Note: the PDK is modified. The flow below ran on IHP SG13G2 with a modified .lib file, in which the cells' delays, pin capacitances and power were randomly rescaled. The results are therefore not those of the original IHP SG13G2. The other PDK files (.lef, .gds, wire RC) are unchanged.

**src/rtl/dsp_frame_sequencer.sv**
```systemverilog
// -----------------------------------------------------------------------------
// dsp_frame_sequencer
//
// Sample-rate scheduler in front of DSPCore. An accepted sample strobe latches
// the NUM_CH-channel input frame into the core input bank. The next cycle
// carries a one-cycle core_start pulse. The sequencer then waits a fixed
// PROG_LEN-cycle program run and captures the core outputs into a stable
// output bank. Strobes that arrive while a frame is in flight are dropped
// and recorded by the sticky overrun flag and a saturating counter.
//
// Ports
//   clk_i            system clock
//   reset_i          asynchronous, active-high reset
//   enable_i         1 = accept sample strobes while idle
//   sample_strobe_i  one-cycle pulse per audio sample
//   in_samples_i     input frame, valid in the strobe cycle
//   core_start_o     one-cycle start pulse to DSPCore
//   core_inputs_o    registered input bank to DSPCore
//   core_outputs_i   DSPCore result bank
//   out_samples_o    captured results, held until the next capture
//   out_valid_o      one-cycle pulse when out_samples_o updates
//   busy_o           high whenever a frame is in flight
//   overrun_o        sticky: a strobe arrived while busy
//   overrun_cnt_o    saturating count of dropped strobes
//   overrun_clr_i    clears overrun_o and overrun_cnt_o
//   frame_cnt_o      completed frames, wraps silently
// -----------------------------------------------------------------------------
module dsp_frame_sequencer #(
    parameter int NUM_CH   = 8,
    parameter int SAMPLE_W = 36,
    parameter int PROG_LEN = 64,
    parameter int OVR_W    = 8,
    parameter int FRAME_W  = 16
) (
    input  logic                               clk_i,
    input  logic                               reset_i,
    input  logic                               enable_i,
    input  logic                               sample_strobe_i,
    input  logic [NUM_CH-1:0][SAMPLE_W-1:0]    in_samples_i,
    output logic                               core_start_o,
    output logic [NUM_CH-1:0][SAMPLE_W-1:0]    core_inputs_o,
    input  logic [NUM_CH-1:0][SAMPLE_W-1:0]    core_outputs_i,
    output logic [NUM_CH-1:0][SAMPLE_W-1:0]    out_samples_o,
    output logic                               out_valid_o,
    output logic                               busy_o,
    output logic                               overrun_o,
    output logic [OVR_W-1:0]                   overrun_cnt_o,
    input  logic                               overrun_clr_i,
    output logic [FRAME_W-1:0]                 frame_cnt_o
);

    // Run counter must be able to hold PROG_LEN-1 even when PROG_LEN == 1.
    localparam int CNT_W = (PROG_LEN > 1) ? $clog2(PROG_LEN) : 1;
    localparam logic [CNT_W-1:0] RUN_LAST = CNT_W'(PROG_LEN - 1);
    localparam logic [OVR_W-1:0] OVR_MAX  = {OVR_W{1'b1}};

    typedef enum logic [1:0] {
        IDLE    = 2'd0,
        START   = 2'd1,
        RUN     = 2'd2,
        CAPTURE = 2'd3
    } state_t;

    state_t                              state_q, state_d;
    logic [CNT_W-1:0]                    run_cnt_q;
    logic                                core_start_q;
    logic [NUM_CH-1:0][SAMPLE_W-1:0]     core_inputs_q;
    logic [NUM_CH-1:0][SAMPLE_W-1:0]     out_samples_q;
    logic                                out_valid_q;
    logic                                overrun_q;
    logic [OVR_W-1:0]                    overrun_cnt_q;
    logic [FRAME_W-1:0]                  frame_cnt_q;

    logic                                busy_s;
    logic                                accept_s;
    logic                                drop_s;

    // State register.
    always_ff @(posedge clk_i or posedge reset_i) begin
        if (reset_i) begin
            state_q <= IDLE;
        end else begin
            state_q <= state_d;
        end
    end

    // Next-state logic: fixed-length walk through one frame.
    always_comb begin
        state_d = state_q;
        case (state_q)
            IDLE: begin
                if (accept_s) begin
                    state_d = START;
                end else begin
                    state_d = IDLE;
                end
            end
            START:   state_d = RUN;
            RUN: begin
                if (run_cnt_q == RUN_LAST) begin
                    state_d = CAPTURE;
                end else begin
                    state_d = RUN;
                end
            end
            CAPTURE: state_d = IDLE;
            default: state_d = IDLE;
        endcase
    end

    // State-decoded controls. Strobes while busy are dropped regardless of
    // enable; enable gates only the idle accept.
    always_comb begin
        busy_s   = (state_q != IDLE);
        accept_s = (state_q == IDLE) & sample_strobe_i & enable_i;
        drop_s   = busy_s & sample_strobe_i;
    end

    // Frame datapath: input bank, start pulse, run counter, output capture.
    always_ff @(posedge clk_i or posedge reset_i) begin
        if (reset_i) begin
            core_inputs_q <= '0;
            core_start_q  <= 1'b0;
            run_cnt_q     <= '0;
            out_samples_q <= '0;
            out_valid_q   <= 1'b0;
            frame_cnt_q   <= '0;
        end else begin
            // Input bank changes only on accept, so it is stable through RUN.
            if (accept_s) begin
                core_inputs_q <= in_samples_i;
            end
            core_start_q <= accept_s;
            if (state_q == START) begin
                run_cnt_q <= '0;
            end else if (state_q == RUN) begin
                run_cnt_q <= run_cnt_q + CNT_W'(1);
            end
            if (state_q == CAPTURE) begin
                out_samples_q <= core_outputs_i;
                frame_cnt_q   <= frame_cnt_q + FRAME_W'(1);
            end
            out_valid_q <= (state_q == CAPTURE);
        end
    end

    // Overrun tracking: a new drop event takes priority over a clear.
    always_ff @(posedge clk_i or posedge reset_i) begin
        if (reset_i) begin
            overrun_q     <= 1'b0;
            overrun_cnt_q <= '0;
        end else if (drop_s) begin
            overrun_q <= 1'b1;
            if (overrun_clr_i) begin
                overrun_cnt_q <= OVR_W'(1);
            end else if (overrun_cnt_q != OVR_MAX) begin
                overrun_cnt_q <= overrun_cnt_q + OVR_W'(1);
            end
        end else if (overrun_clr_i) begin
            overrun_q     <= 1'b0;
            overrun_cnt_q <= '0;
        end
    end

    assign core_start_o  = core_start_q;
    assign core_inputs_o = core_inputs_q;
    assign out_samples_o = out_samples_q;
    assign out_valid_o   = out_valid_q;
    assign busy_o        = busy_s;
    assign overrun_o     = overrun_q;
    assign overrun_cnt_o = overrun_cnt_q;
    assign frame_cnt_o   = frame_cnt_q;

endmodule

```
**config.mk**
```make
export PLATFORM = ihp-sg13g2
export DESIGN_NAME = dsp_frame_sequencer
export DESIGN_NICKNAME = d
export VERILOG_FILES = /design/src/rtl/dsp_frame_sequencer.sv
export SDC_FILE = /design/constraint.sdc
export NUM_CORES = 1
export LEC_CHECK = 0
export ABC_AREA = 1
export BUFFER_PORTS_ARGS = -buffer_cell sg13g2_buf_2
export CORE_AREA = 24 24 377 380
export CTS_BUF_LIST = sg13g2_buf_8
export CTS_CLUSTER_DIAMETER = 200
export CTS_CLUSTER_SIZE = 8
export DETAILED_ROUTE_END_ITERATION = 12
export DIE_AREA = 0 0 401 404
export GPL_TIMING_DRIVEN = 0
export LIB_FILES = /design/modified/sg13g2_stdcell_typ_1p20V_25C.lib
export PLACE_DENSITY = 0.64
export SLEW_MARGIN = 40
export SYNTH_ARGS = -nofsm -noshare
export SYNTH_HDL_FRONTEND = slang
export SYNTH_SLANG_ARGS = --single-unit
```
**constraint.sdc**
```tcl
create_clock -name clk_i -period 6.17 [get_ports clk_i]
set_clock_uncertainty 0.05 [all_clocks]
set_input_delay 0 -clock clk_i [delete_from_list [all_inputs] [get_ports clk_i]]
set_output_delay 0 -clock clk_i [all_outputs]
set_load 0.02 [all_outputs]
```
**ihp-sg13g2_excerpts/config.mk**
```make
# Excerpt of ihp-sg13g2/config.mk
# A value set with ?= is a default, which the design's own settings replace.
export DONT_USE_CELLS += \
sg13g2_lgcp_1 \
sg13g2_sighold \
sg13g2_slgcp_1 \
sg13g2_dfrbp_2
export CORE_MARGIN ?= 17.5
export PLACE_DENSITY ?= 0.65
export MIN_ROUTING_LAYER    ?= Metal2
export MAX_ROUTING_LAYER    ?= Metal5
```
**ihp-sg13g2_excerpts/tech.lef**
```lef
# Excerpt of ihp-sg13g2/lef/sg13g2_tech.lef
LAYER Metal1
  TYPE ROUTING ;
  DIRECTION HORIZONTAL ;
  PITCH 0.42 ;
  WIDTH 0.16 ;
END Metal1
LAYER Metal2
  TYPE ROUTING ;
  DIRECTION VERTICAL ;
  PITCH 0.48 ;
  WIDTH 0.20 ;
END Metal2
LAYER Metal3
  TYPE ROUTING ;
  DIRECTION HORIZONTAL ;
  PITCH 0.42 ;
  WIDTH 0.20 ;
END Metal3
LAYER Metal4
  TYPE ROUTING ;
  DIRECTION VERTICAL ;
  PITCH 0.48 ;
  WIDTH 0.20 ;
END Metal4
LAYER Metal5
  TYPE ROUTING ;
  DIRECTION HORIZONTAL ;
  PITCH 0.42 ;
  WIDTH 0.20 ;
END Metal5
# Excerpt of ihp-sg13g2/lef/sg13g2_stdcell.lef
SITE CoreSite
  CLASS CORE ;
  SIZE 0.48 BY 3.78 ;
END CoreSite
```
**ihp-sg13g2_excerpts/setRC.tcl**
```tcl
# Excerpt of ihp-sg13g2/setRC.tcl
# Resistance in kohm and capacitance in pF, per um of wire. Final timing uses extracted values instead.
set_layer_rc -layer Metal2 -resistance 2.53519E-03 -capacitance 1.69121E-04
set_layer_rc -layer Metal3 -resistance 1.54329E-03 -capacitance 1.82832E-04
set_layer_rc -layer Metal4 -resistance 6.31424E-04 -capacitance 1.66454E-04
set_layer_rc -layer Metal5 -resistance 6.84051E-04 -capacitance 8.57431E-05
set_wire_rc -signal -resistance 2.07259E-03 -capacitance 1.73072E-04
set_wire_rc -clock -resistance 2.48603E-03 -capacitance 1.44812E-04
```
**ihp-sg13g2_excerpts/modified/cells.lib**
```liberty
/* modified .lib (not the original values) */
/* An excerpt, not the whole library; the values are the modified ones that the flow read. Cells:
   for some kinds of gate, the type with the most total area after synthesis of the first run. Some
   cells of the worst setup path after synthesis of the first run are included. Delay tables are
   given for some arcs of that path, cut to the rows and columns near its slews and loads. Where
   several tables fit an arc's edges, the slowest sets its delay; tables that set no delay on this
   path are left out. The other tables are samples, cut to their first index points. Everything else
   is left out. */
/* /design/modified/sg13g2_stdcell_typ_1p20V_25C.lib (modified) */
library (sg13g2_stdcell_typ_1p20V_25C) {
  delay_model : table_lookup;
  capacitive_load_unit (1,pf);
  leakage_power_unit : "1pW";
  time_unit : "1ns";
  voltage_unit : "1V";
  input_threshold_pct_fall : 50;
  input_threshold_pct_rise : 50;
  nom_voltage : 1.2;
  output_threshold_pct_fall : 50;
  output_threshold_pct_rise : 50;
  slew_lower_threshold_pct_fall : 20;
  slew_lower_threshold_pct_rise : 20;
  slew_upper_threshold_pct_fall : 80;
  slew_upper_threshold_pct_rise : 80;
  power_lut_template (POWER_7x7ds1) {
    variable_1 : input_transition_time;
    variable_2 : total_output_net_capacitance;
  }
  lu_table_template (TIMING_DELAY_7x7ds1) {
    variable_1 : input_net_transition;
    variable_2 : total_output_net_capacitance;
  }
  power_lut_template (passive_POWER_7x1ds1) {
    variable_1 : input_transition_time;
  }
  cell (sg13g2_a21oi_1) {
    area : 9.072;
    cell_leakage_power : 105.319;
    pin (Y) {
      direction : "output";
      function : "!((A1*A2)+B1)";
      max_capacitance : 0.3;
      timing () {
        related_pin : "A1";
        timing_sense : negative_unate;
        timing_type : combinational;
        cell_rise (TIMING_DELAY_7x7ds1) {
          index_1 ("0.0186, 0.0966, 0.174");
          index_2 ("0.001, 0.0234");
          values ( \
            "0.0300225, 0.11437", \
            "0.0464946, 0.135144", \
            "0.0555114, 0.152609" \
          );
        }
      }
    }
    pin (A1) {
      direction : "input";
      capacitance : 0.00253169;
      rise_capacitance : 0.00250817;
      fall_capacitance : 0.00255521;
    }
    pin (A2) {
      direction : "input";
      capacitance : 0.00256157;
      rise_capacitance : 0.00260049;
      fall_capacitance : 0.00252265;
    }
    pin (B1) {
      direction : "input";
      capacitance : 0.00241776;
      rise_capacitance : 0.00247699;
      fall_capacitance : 0.00235854;
    }
  }
  cell (sg13g2_buf_4) {
    area : 14.5152;
    pin (X) {
      direction : "output";
      function : "A";
      max_capacitance : 1.2;
      timing () {
        related_pin : "A";
        timing_sense : positive_unate;
        timing_type : combinational;
        cell_rise (TIMING_DELAY_7x7ds1) {
          index_1 ("0.0186, 0.0966");
          index_2 ("0.001, 0.0936");
          values ( \
            "0.0524384, 0.108389", \
            "0.0832959, 0.140122" \
          );
        }
      }
    }
    pin (A) {
      direction : "input";
      capacitance : 0.00322087;
      rise_capacitance : 0.0033575;
      fall_capacitance : 0.00308425;
    }
  }
  cell (sg13g2_buf_8) {
    area : 23.5872;
    cell_leakage_power : 651.129;
    pin (X) {
      direction : "output";
      function : "A";
      max_capacitance : 2.4;
      timing () {
        related_pin : "A";
        timing_sense : positive_unate;
        timing_type : combinational;
        cell_rise (TIMING_DELAY_7x7ds1) {
          index_1 ("0.0186, 0.0966");
          index_2 ("0.001, 0.1872");
          values ( \
            "0.0413441, 0.0952461", \
            "0.0693221, 0.124094" \
          );
        }
      }
      internal_power () {
        related_pin : "A";
        rise_power (POWER_7x7ds1) {
          index_1 ("0.0186, 0.0966");
          index_2 ("0.001, 0.1872");
          values ( \
            "0.0442872, 0.0493523", \
            "0.0434148, 0.0469196" \
          );
        }
      }
    }
    pin (A) {
      direction : "input";
      capacitance : 0.00745223;
      rise_capacitance : 0.0075767;
      fall_capacitance : 0.00732777;
    }
  }
  cell (sg13g2_dfrbpq_1) {
    area : 48.9888;
    cell_leakage_power : 653.46;
    pin (Q) {
      direction : "output";
      function : "IQ";
      max_capacitance : 0.3;
      timing () {
        related_pin : "CLK";
        timing_sense : non_unate;
        timing_type : rising_edge;
        cell_fall (TIMING_DELAY_7x7ds1) {
          index_1 ("0.0186, 0.0966");
          index_2 ("0.001, 0.0234");
          values ( \
            "0.118799, 0.161021", \
            "0.147758, 0.190077" \
          );
        }
      }
    }
    pin (CLK) {
      direction : "input";
      capacitance : 0.00235423;
      rise_capacitance : 0.00252395;
      fall_capacitance : 0.00215622;
      internal_power () {
        rise_power (passive_POWER_7x1ds1) {
          index_1 ("0.0186, 0.0966, 0.174");
          values ( \
            "0.0171225, 0.0165238, 0.0165647" \
          );
        }
      }
    }
    pin (D) {
      direction : "input";
      capacitance : 0.00120668;
      rise_capacitance : 0.0011981;
      fall_capacitance : 0.00121526;
    }
    pin (RESET_B) {
      direction : "input";
      capacitance : 0.00432366;
      rise_capacitance : 0.0043321;
      fall_capacitance : 0.00431662;
    }
    ff (IQ,IQN) {
      clear : "RESET_B'";
      clocked_on : "CLK";
      next_state : "D";
    }
  }
  cell (sg13g2_inv_1) {
    area : 5.4432;
    cell_leakage_power : 107.105;
    pin (Y) {
      direction : "output";
      function : "!(A)";
      max_capacitance : 0.3;
      timing () {
        related_pin : "A";
        timing_sense : negative_unate;
        timing_type : combinational;
        cell_fall (TIMING_DELAY_7x7ds1) {
          index_1 ("0.0186, 0.0966");
          index_2 ("0.0234, 0.039");
          values ( \
            "0.0367956, 0.0543701", \
            "0.0601035, 0.0792958" \
          );
        }
      }
    }
    pin (A) {
      direction : "input";
      capacitance : 0.0026954;
      rise_capacitance : 0.00274405;
      fall_capacitance : 0.00264677;
    }
  }
  cell (sg13g2_mux2_1) {
    area : 18.144;
    cell_leakage_power : 305.46;
    pin (X) {
      direction : "output";
      function : "(!S*A0)+(S*A1)";
      max_capacitance : 0.3;
      timing () {
        related_pin : "S";
        timing_sense : negative_unate;
        timing_type : combinational;
        when : "(A0 * !A1)";
        cell_fall (TIMING_DELAY_7x7ds1) {
          index_1 ("0.0186, 0.0966");
          index_2 ("0.001, 0.0234, 0.039");
          values ( \
            "0.131677, 0.19445, 0.22877", \
            "0.163392, 0.226097, 0.260534" \
          );
        }
      }
      internal_power () {
        related_pin : "S";
        rise_power (POWER_7x7ds1) {
          index_1 ("0.0186, 0.0966");
          index_2 ("0.001, 0.0234");
          values ( \
            "0.00971214, 0.0101194", \
            "0.00961441, 0.010001" \
          );
        }
      }
    }
    pin (A0) {
      direction : "input";
      capacitance : 0.00247469;
      rise_capacitance : 0.00251248;
      fall_capacitance : 0.00243689;
    }
    pin (A1) {
      direction : "input";
      capacitance : 0.0025673;
      rise_capacitance : 0.00260494;
      fall_capacitance : 0.00252966;
    }
    pin (S) {
      direction : "input";
      capacitance : 0.00449478;
      rise_capacitance : 0.00453597;
      fall_capacitance : 0.00445359;
    }
  }
  cell (sg13g2_nand2_1) {
    area : 7.2576;
    cell_leakage_power : 76.3709;
    pin (Y) {
      direction : "output";
      function : "!(A*B)";
      max_capacitance : 0.3;
      timing () {
        related_pin : "A";
        timing_sense : negative_unate;
        timing_type : combinational;
        cell_rise (TIMING_DELAY_7x7ds1) {
          index_1 ("0.0186, 0.0966, 0.174");
          index_2 ("0.001, 0.0234, 0.039");
          values ( \
            "0.013858, 0.0529848, 0.0793586", \
            "0.0266604, 0.0790029, 0.106318", \
            "0.0330494, 0.0996179, 0.130195" \
          );
        }
      }
    }
    pin (A) {
      direction : "input";
      capacitance : 0.00230874;
      rise_capacitance : 0.00234211;
      fall_capacitance : 0.00227538;
    }
    pin (B) {
      direction : "input";
      capacitance : 0.0023825;
      rise_capacitance : 0.00247682;
      fall_capacitance : 0.00228816;
    }
  }
  cell (sg13g2_nor2_1) {
    area : 7.2576;
    pin (Y) {
      direction : "output";
      function : "!(A+B)";
      max_capacitance : 0.3;
      timing () {
        related_pin : "A";
        timing_sense : negative_unate;
        timing_type : combinational;
        cell_rise (TIMING_DELAY_7x7ds1) {
          index_1 ("0.0186, 0.0966, 0.174");
          index_2 ("0.001, 0.0234, 0.039");
          values ( \
            "0.0331388, 0.136604, 0.20753", \
            "0.0518324, 0.161192, 0.232356", \
            "0.0619897, 0.182645, 0.254717" \
          );
        }
      }
      timing () {
        related_pin : "B";
        timing_sense : negative_unate;
        timing_type : combinational;
        cell_rise (TIMING_DELAY_7x7ds1) {
          index_1 ("0.0186, 0.0966, 0.174");
          index_2 ("0.001, 0.0234, 0.039");
          values ( \
            "0.0280005, 0.132628, 0.203802", \
            "0.0460715, 0.160519, 0.231771", \
            "0.0558326, 0.186795, 0.259064" \
          );
        }
      }
    }
    pin (A) {
      direction : "input";
      capacitance : 0.00304068;
      rise_capacitance : 0.00301218;
      fall_capacitance : 0.00306918;
    }
    pin (B) {
      direction : "input";
      capacitance : 0.00291906;
      rise_capacitance : 0.00299277;
      fall_capacitance : 0.00284534;
    }
  }
  cell (sg13g2_nor2_2) {
    area : 10.8864;
    cell_leakage_power : 205.668;
    pin (Y) {
      direction : "output";
      function : "!(A+B)";
      max_capacitance : 0.3;
    }
    pin (A) {
      direction : "input";
      capacitance : 0.00580332;
      rise_capacitance : 0.0057576;
      fall_capacitance : 0.00584904;
    }
    pin (B) {
      direction : "input";
      capacitance : 0.00560432;
      rise_capacitance : 0.00575112;
      fall_capacitance : 0.00545751;
    }
  }
  cell (sg13g2_o21ai_1) {
    area : 9.072;
    cell_leakage_power : 126.64;
    pin (Y) {
      direction : "output";
      function : "!((A1+A2)*B1)";
      max_capacitance : 0.3;
      timing () {
        related_pin : "A1";
        timing_sense : negative_unate;
        timing_type : combinational;
        cell_rise (TIMING_DELAY_7x7ds1) {
          index_1 ("0.0186, 0.0966, 0.174");
          index_2 ("0.001, 0.0234, 0.039");
          values ( \
            "0.0401049, 0.134176, 0.19859", \
            "0.057209, 0.153619, 0.218203", \
            "0.0683304, 0.170259, 0.235079" \
          );
        }
      }
    }
    pin (A1) {
      direction : "input";
      capacitance : 0.00310183;
      rise_capacitance : 0.00318705;
      fall_capacitance : 0.00301661;
    }
    pin (A2) {
      direction : "input";
      capacitance : 0.00307335;
      rise_capacitance : 0.00324534;
      fall_capacitance : 0.00290137;
    }
    pin (B1) {
      direction : "input";
      capacitance : 0.00295286;
      rise_capacitance : 0.00303565;
      fall_capacitance : 0.00287007;
    }
  }
  cell (sg13g2_xnor2_1) {
    area : 14.5152;
    cell_leakage_power : 364.214;
    pin (Y) {
      direction : "output";
      function : "!(A^B)";
      max_capacitance : 0.3;
      timing () {
        related_pin : "A";
        timing_sense : non_unate;
        timing_type : combinational;
        cell_rise (TIMING_DELAY_7x7ds1) {
          index_1 ("0.0186, 0.0966, 0.174");
          index_2 ("0.001, 0.0234, 0.039");
          values ( \
            "0.0304618, 0.104392, 0.154754", \
            "0.0458852, 0.122406, 0.172972", \
            "0.0554664, 0.137966, 0.188968" \
          );
        }
      }
    }
    pin (A) {
      direction : "input";
      capacitance : 0.00590288;
      rise_capacitance : 0.00593773;
      fall_capacitance : 0.00586803;
    }
    pin (B) {
      direction : "input";
      capacitance : 0.00534273;
      rise_capacitance : 0.00536509;
      fall_capacitance : 0.00532036;
    }
  }
}
```
(results with the modified .lib)
==> Yosys cells after proc, flatten, opt, wreduce, memory -nomap -nowiden <==
Index checks and enable logic that the tools add are counted.
{ "totals": {"regBits": 611, "input_bits": 581, "out_inout_bits": 604, "word_cells": 51} }
{ "classes": {"addsub": 3, "n_eq_ne": 5, "mux": 11, "n_bitwise": 3, "reduce_logical": 6} }
{ "ops": {"columns": ["operator", "count"], "rows": [
  ["two-way mux 8 bit", 4],
  ["adder 16 x 1 -> 16 bit (second input constant)", 1],
  ["two-way mux 6 bit", 2],
  ["adder 8 x 1 -> 8 bit (second input constant)", 1],
  ["!= test 8 bit (second input constant)", 1],
  ["one-hot mux 2 bit (4 select lines)", 1],
  ["nonzero test 2 bit", 4],
  ["adder 6 x 1 -> 6 bit (second input constant)", 1],
  ["equality test 6 bit (second input constant)", 1],
  ["equality test 2 bit (second input constant)", 2],
  ["two-way mux 1 bit", 4],
  ["AND 1 bit", 3],
  ["equality test 2 x 1 -> 1 bit (second input constant)", 1],
  ["logical NOT 2 bit", 1],
  ["AND reduction 2 bit", 1]
]} }

==> Logic depth before layout (Yosys ltp) <==
Gate-level depths: netlist of the first run.
{ "depth": {"ltp_word": 5, "mapped_depth": 12, "depth_no_buf": 12} }

==> Worst setup path after synthesis of the first run <==
No wires, ideal clock.
{ "synth_timing": {"kind": "reg2reg", "start": "register state_q[0]", "end": "register core_inputs_q (netlist bit core_inputs_o[100])", "setup_time_ns": 0.093, "t_arrival_ns": 0.614, "required_ns": 6.027, "slack_ns": 5.412, "path_stages_with_launch": 8, "n_path_buf": 3, "synth_period_minus_slack_ns": 0.758, "path_cell_list": "dfrbpq_1 nor2_1 inv_1 nor2_1 buf_4 buf_8 buf_8 mux2_1"} }
{ "synth_via": {"elab_chain_len": 3} }
{ "synth_rtl": {"columns": ["item", "line", "source"], "rows": [
  ["start, declared", "64", "state_t state_q, state_d;"],
  ["start signal, assigned", "83", "state_q <= state_d;"],
  ["logical NOT 2 bit", "115", "accept_s = (state_q == IDLE) & sample_strobe_i & enable_i;"],
  ["AND 1 bit (2 in a row)", "115", null],
  ["end signal, assigned", "131", "core_inputs_q <= in_samples_i;"],
  ["end, declared", "67", "logic [NUM_CH-1:0][SAMPLE_W-1:0] core_inputs_q;"]
]} }
Every way passes these cells.
A chain may end at the register's enable or synchronous reset.

==> Final worst setup path of the first run <==
{ "layout_timing": {"start": "register state_q[0]", "end": "register out_samples_q (netlist bit out_samples_o[132])"} }
{ "layout_via": {"elab_chain_len": 1} }
{ "layout_rtl": {"columns": ["item", "line", "source"], "rows": [
  ["equality test 2 bit", "139", "if (state_q == CAPTURE) begin"],
  ["end signal, assigned", "140", "out_samples_q <= core_outputs_i;"],
  ["end, declared", "68", "logic [NUM_CH-1:0][SAMPLE_W-1:0] out_samples_q;"]
]} }
Every way passes these cells.

==> Use of the excerpt's cells after synthesis of the first run <==
{ "synth_cell_usage": {"columns": ["cell", "count", "area_um2"], "rows": [
  ["dfrbpq_1", 611, 29932.2],
  ["mux2_1", 576, 10450.9],
  ["buf_8", 28, 660.4],
  ["nand2_1", 33, 239.5],
  ["xnor2_1", 13, 188.7],
  ["inv_1", 26, 141.5],
  ["buf_4", 6, 87.1],
  ["a21oi_1", 8, 72.6],
  ["o21ai_1", 5, 45.4],
  ["nor2_2", 3, 32.7],
  ["nor2_1", 3, 21.8],
  ["other types (10)", 72, 682.2],
  ["all cells", 1384, 42554.9]
]} }

==> Worst setup path after synthesis of the first run, arc by arc <==
No wires, ideal clock.
{ "synth_launch": {"kind": "reg2reg", "launch_clk_at_ns": 0.0000} }
{ "synth_arcs": {"columns": ["cell", "pins", "edges", "in_slew_ns", "fanout", "load_cap_pF", "arc_delay_ns", "out_arrival_ns"], "rows": [
  ["dfrbpq_1", "CLK to Q", "rise to fall", 0.0000, 5, 0.0126, 0.1338, 0.1338],
  ["nor2_1", "A to Y", "fall to rise", 0.0369, 1, 0.0027, 0.0457, 0.1795],
  ["inv_1", "A to Y", "rise to fall", 0.0352, 3, 0.0251, 0.0437, 0.2232],
  ["nor2_1", "B to Y", "fall to rise", 0.0424, 1, 0.0034, 0.0448, 0.2680],
  ["buf_4", "A to X", "rise to rise", 0.0402, 8, 0.0395, 0.0844, 0.3524],
  ["buf_8", "A to X", "rise to rise", 0.0417, 8, 0.0606, 0.0670, 0.4194],
  ["buf_8", "A to X", "rise to rise", 0.0326, 10, 0.0454, 0.0592, 0.4786],
  ["mux2_1", "S to X", "rise to fall", 0.0269, 1, 0.0012, 0.1357, 0.6143]
]} }
{ "synth_capture": {"t_arrival_ns": 0.6143, "required_ns": 6.0267, "slack_ns": 5.4125} }

(results with the modified .lib)
==> out/qor.csv, run 1 <==
stage,metric,value,unit
timing,Final Hold Viols,0,
global_routing,maximum number of pins on one net before global-route repair,17,
power_and_ir_drop,Pwr Density,315,nW/um^2
cells_and_area,ratio of cells with drive above 1 in the final layout,39.8,%
clock_network,CTS sink cnt,611,
cells_and_area,most frequent cells in the layout,"buf_2, dfrbpq_1, dlygate4sd3_1, mux2_1, buf_1",
clock_network,# Post-CTS Setup Buffers,0,
global_routing,vias in the first global route,21200,
worst_setup_path,CP Class,register to register,
place,pre-CTS setup slack,4.79,ns
place,post-DP HPWL,131000,um
floorplan,die area,162000,um^2
timing,"Setup violations, final",0,
synth,Unique masters post-synth,21,
run,number of max-cap violations,0,
route,routed vias,20200,
outcome,failing checks,fanout limit,
worst_setup_path,Setup crit end kind,register,
place,placed instance count,2733,
synth,mux share of post-synthesis cell area,24.6,%
synth,post-synthesis xor/xnor area fraction,0.512,%
route,DRT Metal2 WL,89500,um
route,final WL,167000,um
global_routing,first-pass GRT wire length,219000,um
clock_network,cts bufs inserted,94,
clock_network,CTS tree,done,
synth,main combinational cell family by area after synthesis,multiplexers,
floorplan,I/O pins,1185,
synth,post-synthesis simple-gate area fraction,1.36,%
global_routing,initial antenna violation count,2,
clock_network,Clock Pin Slew Worst Setup and Hold Paths,0.03,ns
cells_and_area,fin util,53.4,%
synth,Mapped Area,42600,um^2
route,Vias/cell,5.92,
min_path,type of the most critical hold path,primary input to register,
global_routing,GRT Util Overall,12.7,%
floorplan,Tap Cells,0,
cells_and_area,"Design Area, Final",66200,um^2
route,DRC viols,0,
timing,fmax,893,MHz
outcome,status,"complete, but fails checks",
worst_setup_path,Crit path arrival time,1.23,ns
clock_network,CTS resizes,0,
place,IO buf count,1184,
timing,unrepaired setup endpoints after global routing,no,
route,Metal4 wire length,6180,um
power_and_ir_drop,Final Power,20.9,mW
timing,Final min period,1.12,ns
timing,Slew @ Worst Pin,0.302,ns
place,GP Congestion,0.688,
place,area post-placement,54500,um^2
cells_and_area,Area Overhead vs Synth,55.7,%
timing,Rel. slew slack,88.0,%
route,First-pass DRT Iterations,5,
cells_and_area,"commonest non-fill, non-tap cell in the layout",buf_2,
timing,pins over their fanout limit,1,
synth,#FFs+latches synth,611,
synth,average size of a mapped cell,30.7,um^2
synth,post-synthesis compound-gate area fraction,0.367,%
floorplan,die width,401,um
timing,hold slack,0.0729,ns
cells_and_area,filler instances,6129,
synth,warnings from Yosys,1,
cells_and_area,ANT cells,0,
floorplan,Die Y-Extent,404,um
cells_and_area,Final Non-Filler Cells,3410,
synth,Gate Count Post-Synth,1384,
worst_setup_path,Crit Path Max Fanout,8,
worst_setup_path,Worst Path Required,6.28,ns
timing,period utilization,18.1,%
power_and_ir_drop,Leakage,4110,nW
synth,syn nets,1965,
timing,PnR worst setup slack,5.05,ns
clock_network,clock root buffer,buf_8,
route,Metal3 wire len,70700,um
floorplan,core area,124000,um^2
clock_network,H-tree Lvls,4,
clock_network,Clock Path Buffers,3,
route,DRT iter0 DRCs,1396,
cells_and_area,final layout net count,3989,
worst_setup_path,Critical Path Start Type,register,
timing,TNS Setup,0,ns
global_routing,GR Overflow Total,0,
route,Routed Antenna Nets,0,
floorplan,initial core utilization,34.3,%
clock_network,Worst-Skew Late Latency,0.26,ns
route,wire length per cell,48.8,um
power_and_ir_drop,peak supply drop,4780,uV
synth,post-synthesis sequential area ratio,70.3,%
timing,fin. max-slew vios,0,
floorplan,# rows,93,
-- Yosys cell counts --
library cell | instances | share of area, %
xor2_1 | 2 | 0.068
xnor2_1 | 13 | 0.44
inv_2 | 3 | 0.051
buf_4 | 6 | 0.20
o21ai_1 | 5 | 0.11
a21o_1 | 3 | 0.090
nand2_2 | 2 | 0.051
dfrbpq_1 | 611 | 70
buf_2 | 33 | 0.70
nor2b_2 | 1 | 0.030
nand3_1 | 19 | 0.41
a21oi_1 | 8 | 0.17
nand4_1 | 4 | 0.10
nor2_2 | 3 | 0.077
nand2b_1 | 4 | 0.085
nor2_1 | 3 | 0.051
nand2_1 | 33 | 0.56
mux2_1 | 576 | 25
inv_1 | 26 | 0.33
buf_1 | 1 | 0.017
buf_8 | 28 | 1.6
-- timing repair --
action | in CTS | in global routing
hold buffers | 567 | 12
hold endpoints to repair | 585 | 12
setup endpoints to repair | 0 | 0
-- critical path, cell delays in order (launching register included) --
cell and delay, ns:
dfrbpq_1 0.15, nand2_1 0.02, buf_2 0.13, buf_2 0.16
buf_2 0.10, buf_1 0.19, mux2_1 0.21
-- registers in the layout, summed over array words and instances (netlist names) --
register       flops
core_inputs_o    288
out_samples_o    288
state_q            2
run_cnt_q          6
frame_cnt_o       16
overrun_cnt_o      8
core_start_o       1
out_valid_o        1
overrun_o          1
-- metal layers --
| metal | track usage [%] | part of all wire [%] |
|---|---|---|
| Metal2 | 32.0 | 54 |
| Metal3 | 19.5 | 42 |
| Metal4 | 0.606 | 3.7 |
| Metal5 | 0 | 0.073 |
-- cells by family (layout without fill, tap and decap cells) --
| kind of cell | Yosys count | in the layout |
|---|---|---|
| and+or+nand+nor | 69 | 69 |
| AOI/OAI and AO/OA | 16 | 16 |
| muxes | 576 | 576 |
| xor gates and xnor gates | 15 | 15 |
| buffers and inverters | 97 | 2123 |
| DFF | 611 | 611 |
-- path summary, 6_finish.rpt --
check | start | end | slack, ns | cells after the start
min in group asynchronous | reset_i | out_samples_o[84] | 0.13 | 4
min | enable_i | core_inputs_o[12] | 0.07 | 6
max reg2reg | state_q[0] | out_samples_o[132] | 5.05 | 6
max in group asynchronous | reset_i | core_inputs_o[11] | 5.13 | 8
max | state_q[0] | out_samples_o[132] | 5.05 | 6
min reg2reg | frame_cnt_o[3] | frame_cnt_o[3] | 0.16 | 1
-- where the power goes --
part	internal [mW]	switching, mW	total [mW]
logic	2.72	2.76	5.48
clock network	1.39	0.951	2.35
registers	12.4	0.702	13.1
-- layout make-up --
class / count / area, um^2 / area share [%]
clock inverter: 1 / 10.9 / 0.0164
buffer: 68 / 1050 / 1.59
timing repair buffer: 1928 / 21400 / 32.3
clock buffer: 97 / 2290 / 3.45
inverter: 29 / 163 / 0.246
multi-input combinational: 676 / 11400 / 17.2
sequential: 611 / 29900 / 45.2
Power figures use the tool's default switching activity.
==> run 2, diff against run 1 <==
- clock period: 6.17 -> 1.1 ns (I/O delays scaled with it)
(results with the modified .lib)
==> out/qor.csv, run 2 (synthesized netlist as in run 1, its figures left out) <==
stage,metric,value,unit
outcome,status,"complete, but fails checks",
outcome,failing checks,fanout limit,
route,DRT iter0 DRCs,1291,
worst_setup_path,Crit Path Max Fanout,8,
global_routing,Metal3 Usage GRT,18.7,%
cells_and_area,Final Non-Filler Cells,3411,
global_routing,vias in the first global route,21400,
global_routing,first-pass GRT wire length,216000,um
global_routing,maximum number of pins on one net before global-route repair,17,
route,Routed Antenna Nets,0,
cells_and_area,most frequent cells in the layout,"buf_2, dfrbpq_1, dlygate4sd3_1, mux2_1, buf_8",
worst_setup_path,Worst Path Required,1.22,ns
min_path,min-delay src,overrun_clr_i,
floorplan,core area,124000,um^2
floorplan,initial core utilization,34.3,%
timing,pins over their fanout limit,1,
clock_network,cts bufs inserted,94,
power_and_ir_drop,peak supply drop,37300,uV
clock_network,clock root buffer,buf_8,
timing,hold slack,0.110,ns
floorplan,I/O pins,1185,
route,DRC viols,0,
global_routing,GRT Max-Usage Layer,Metal2,
global_routing,GR Overflow Total,0,
place,pre-CTS setup slack,-0.239,ns
clock_network,Clock Pin Slew Worst Setup and Hold Paths,0.03,ns
timing,Final min period,1.02,ns
global_routing,Global Route Metal4 Usage,0.501,%
timing,"Setup violations, final",0,
global_routing,GRT Util Overall,12.4,%
floorplan,die width,401,um
floorplan,die area,162000,um^2
clock_network,Worst-Skew Late Latency,0.26,ns
timing,Rel. slew slack,91.3,%
cells_and_area,Area Overhead vs Synth,56.1,%
place,IO buf count,1184,
floorplan,# rows,93,
worst_setup_path,Crit path arrival time,1.13,ns
timing,period utilization,92.3,%
global_routing,global-route Metal2 utilization,31.7,%
worst_setup_path,Worst R2R Setup Slack,0.08,ns
timing,TNS Setup,0,ns
worst_setup_path,Critical Path Start Type,register,
cells_and_area,ratio of cells with drive above 1 in the final layout,41.3,%
worst_setup_path,crit path from,state_q[0],
timing,Slew @ Worst Pin,0.217,ns
clock_network,CTS tree,done,
clock_network,# Post-CTS Setup Buffers,0,
floorplan,Die Y-Extent,404,um
worst_setup_path,CP Class,register to register,
route,First-pass DRT Iterations,5,
worst_setup_path,Worst R2R Start,state_q[0],
cells_and_area,filler instances,6084,
worst_setup_path,Setup crit end kind,register,
cells_and_area,final layout net count,3989,
cells_and_area,"commonest non-fill, non-tap cell in the layout",buf_2,
place,post-DP HPWL,125000,um
route,wire length per cell,47.4,um
timing,fin. max-slew vios,0,
place,GP Congestion,0.689,
global_routing,initial antenna violation count,2,
floorplan,Tap Cells,0,
clock_network,Clock Path Buffers,3,
run,number of max-cap violations,0,
clock_network,CTS sink cnt,611,
min_path,type of the most critical hold path,primary input to register,
power_and_ir_drop,Leakage,4120,nW
timing,Final Hold Viols,0,
route,final WL,162000,um
clock_network,H-tree Lvls,4,
route,routed vias,20100,
cells_and_area,fin util,53.6,%
place,placed instance count,2732,
route,Vias/cell,5.90,
timing,fmax,985,MHz
timing,PnR worst setup slack,0.0847,ns
power_and_ir_drop,Pwr Density,1760,nW/um^2
-- run 2: cell types whose count changed in the layout (fill, tap and decap cells not counted), sizes merged --
cell         before   now
antennanp         0     1
dlygate4sd3     579   580
buf            1514  1513
-- run 2: routing by layer --
metal   part of all wire, %  wire, um
Metal3                   42     67800
Metal5                0.039        63
Metal2                   55     89400
Metal4                  2.7      4340
-- run 2: final timing paths --
check / to / depth (start not counted)
setup / recovery: core_inputs_o[19] / 7
hold / removal: overrun_cnt_o[6] / 5
setup reg to reg: core_inputs_o[19] / 7
hold reg to reg: frame_cnt_o[6] / 1
max in group asynchronous: core_inputs_o[287] / 8
min in group asynchronous: out_samples_o[84] / 4
-- run 2: critical path: stages, from the launching register on --
cell,delay (ns)
dfrbpq_1,0.17
nor2_2,0.08
inv_1,0.03
nor2_1,0.06
buf_8,0.09
buf_4,0.08
buf_1,0.17
mux2_1,0.20
-- run 2: where the power goes --
group          internal [mW]  total [mW]  switching (mW)
registers               69.3        73.3            3.96
clock network           7.82        13.1            5.24
logic                   15.4        30.6            15.2
total                   92.5         117            24.4
-- run 2: cell type report --
cell class                 count  area, um^2  share of cell area (%)
sequential                   611       29900                    45.1
timing repair buffer        1928       21500                    32.4
multi-input combinational    676       11400                    17.2
clock buffer                  97        2290                    3.44
buffer                        68        1070                    1.62
inverter                      29         176                   0.265
clock inverter                 1        10.9                  0.0164
antenna                        1        5.44                 0.00819
-- run 2: timing repair --
| action | CTS | global route |
|---|---|---|
| cloned | 0 | 0 |
| hold buffers | 567 | 13 |
| endpoints found under the hold margin | 585 | 13 |
| setup endpoints to repair | 268 | 320 |
| gates resized for setup | 29 | 30 |
-- run 2: stage by stage --
step,area (um^2),power (mW)
after floorplan,42600,86.5
after global placement,53300,101
after detailed placement,54500,102
after CTS,66100,116
after global routing,66400,120
final,66400,117
==> run 3, diff against run 2 <==
- CORE_AREA: 24 24 377 380 -> 24 24 386 389
- CTS_CLUSTER_DIAMETER: 200 -> 40
- DIE_AREA: 0 0 401 404 -> 0 0 410 413
- PLACE_DENSITY: 0.64 -> 0.63
- clock period: 1.1 -> 0.9 ns (I/O delays scaled with it)
(results with the modified .lib)
==> out/qor.csv, run 3 (synthesized netlist as in run 1, its figures left out) <==
stage,metric,value,unit
floorplan,die area,169000,um^2
timing,fin. max-slew vios,0,
route,routed vias,20300,
timing,unrepaired setup endpoints after global routing,yes,
clock_network,clock root buffer,buf_8,
place,IO buf count,1184,
route,final WL,162000,um
place,post-DP HPWL,125000,um
timing,period utilization,98.2,%
place,area post-placement,54500,um^2
clock_network,Clock Path Buffers,4,
floorplan,initial core utilization,32.7,%
clock_network,Worst-Skew Late Latency,0.30,ns
global_routing,maximum number of pins on one net before global-route repair,17,
cells_and_area,"Design Area, Final",70000,um^2
timing,Final Hold Viols,0,
cells_and_area,ratio of cells with drive above 1 in the final layout,43.4,%
floorplan,Die Y-Extent,413,um
global_routing,first-pass GRT wire length,215000,um
floorplan,Tap Cells,0,
route,Metal3 wire len,68200,um
route,First-pass DRT Iterations,5,
cells_and_area,most frequent cells in the layout,"buf_2, dfrbpq_1, dlygate4sd3_1, mux2_1, buf_8",
outcome,failing checks,fanout limit,
worst_setup_path,Worst Path Required,1.05,ns
cells_and_area,final layout net count,4085,
route,Routed Antenna Nets,0,
route,Metal4 wire length,4390,um
timing,Rel. slew slack,89.9,%
clock_network,Clock Pin Slew Worst Setup and Hold Paths,0.02,ns
timing,pins over their fanout limit,1,
outcome,status,"complete, but fails checks",
cells_and_area,Area Overhead vs Synth,64.6,%
worst_setup_path,CP Class,register to register,
timing,Slew @ Worst Pin,0.252,ns
worst_setup_path,Crit path arrival time,1.03,ns
power_and_ir_drop,peak supply drop,27200,uV
place,GP Congestion,0.649,
route,DRC viols,0,
global_routing,vias in the first global route,21800,
floorplan,core area,130000,um^2
floorplan,I/O pins,1185,
min_path,type of the most critical hold path,primary input to register,
cells_and_area,Final Non-Filler Cells,3579,
power_and_ir_drop,Pwr Density,2210,nW/um^2
clock_network,cts bufs inserted,166,
cells_and_area,"commonest non-fill, non-tap cell in the layout",buf_2,
power_and_ir_drop,Leakage,4340,nW
route,DRT Metal2 WL,89000,um
run,number of max-cap violations,0,
route,wire length per cell,45.2,um
timing,Final min period,0.884,ns
global_routing,GRT Util Overall,11.8,%
route,top sig layer,Metal5,
route,Vias/cell,5.68,
clock_network,H-tree Lvls,5,
floorplan,# rows,95,
place,placed instance count,2731,
timing,fmax,1130,MHz
clock_network,CTS tree,done,
worst_setup_path,Critical Path Start Type,register,
floorplan,die width,410,um
cells_and_area,ANT cells,0,
worst_setup_path,Crit Path Max Fanout,8,
worst_setup_path,Setup crit end kind,register,
global_routing,GR Overflow Total,0,
timing,"Setup violations, final",0,
clock_network,CTS sink cnt,611,
route,DRT iter0 DRCs,1470,
global_routing,initial antenna violation count,2,
run 3: worst paths after layout:
| path | startpoint | to | slack [ns] | depth (start not counted) |
|---|---|---|---|---|
| max in group asynchronous | reset_i | core_inputs_o[198] | 0.09 | 7 |
| max reg2reg | state_q[1] | core_inputs_o[260] | 0.02 | 8 |
| min in group asynchronous | reset_i | core_inputs_o[32] | 0.10 | 4 |
| max | state_q[1] | core_inputs_o[260] | 0.02 | 8 |
| min | enable_i | core_inputs_o[1] | 0.05 | 7 |
| min reg2reg | frame_cnt_o[3] | frame_cnt_o[3] | 0.15 | 1 |
run 3: layout make-up:
cell class | instances | area (um^2)
multi-input cells | 676 | 11400
plain buffers | 68 | 1330
inverters | 29 | 178
repair buffers | 1952 | 22400
flip-flops and latches | 611 | 29900
clock buffers | 186 | 4390
fillers | 6350 | 59900
clock inverters | 57 | 412
run 3: power breakdown:
part	internal (mW)	switching, mW
Clock	18.7	8.20
Combinational	19.6	18.6
Sequential	84.8	4.79
run 3: metal layers:
metal / track usage (%) / vias up
Metal1: - / 9715
Metal2: 30.0 / 10100
Metal4: 0.285 / 7
Metal3: 18.0 / 485
Metal5: 0 / -
run 3: what timing repair did:
item | in CTS | in global routing
resized for setup | 109 | 60
hold buffers | 580 | 1
setup endpoints to repair | 519 | 392
setup buffers | 12 | 12
hold endpoints to repair | 585 | 8
pin swaps | 1 | 3
run 3: through the flow:
step	power, mW	worst slack, ns	hold slack (ns)	TNS (ns)	utilization [%]
finish	155	0.0164	0.0494	0	53.9
CTS	153	-0.00550	-0.199	-0.00998	53.4
detailed placement	124	-0.260	0.0340	-94.05	41.9
global placement	124	-0.707	0.0356	-244.07	41.0
floorplan	106	0.142	-0.0129	0	-
global route	159	-0.0385	0.0000369	-1.16	53.9
run 3: critical path, cell delays in order, from the launching register on:
cell and delay, ns:
dfrbpq_2 0.14, nor2_2 0.05, inv_2 0.02, nor2_2 0.04, buf_8 0.07, buf_8 0.07, buf_8 0.06, buf_4 0.08
mux2_1 0.18
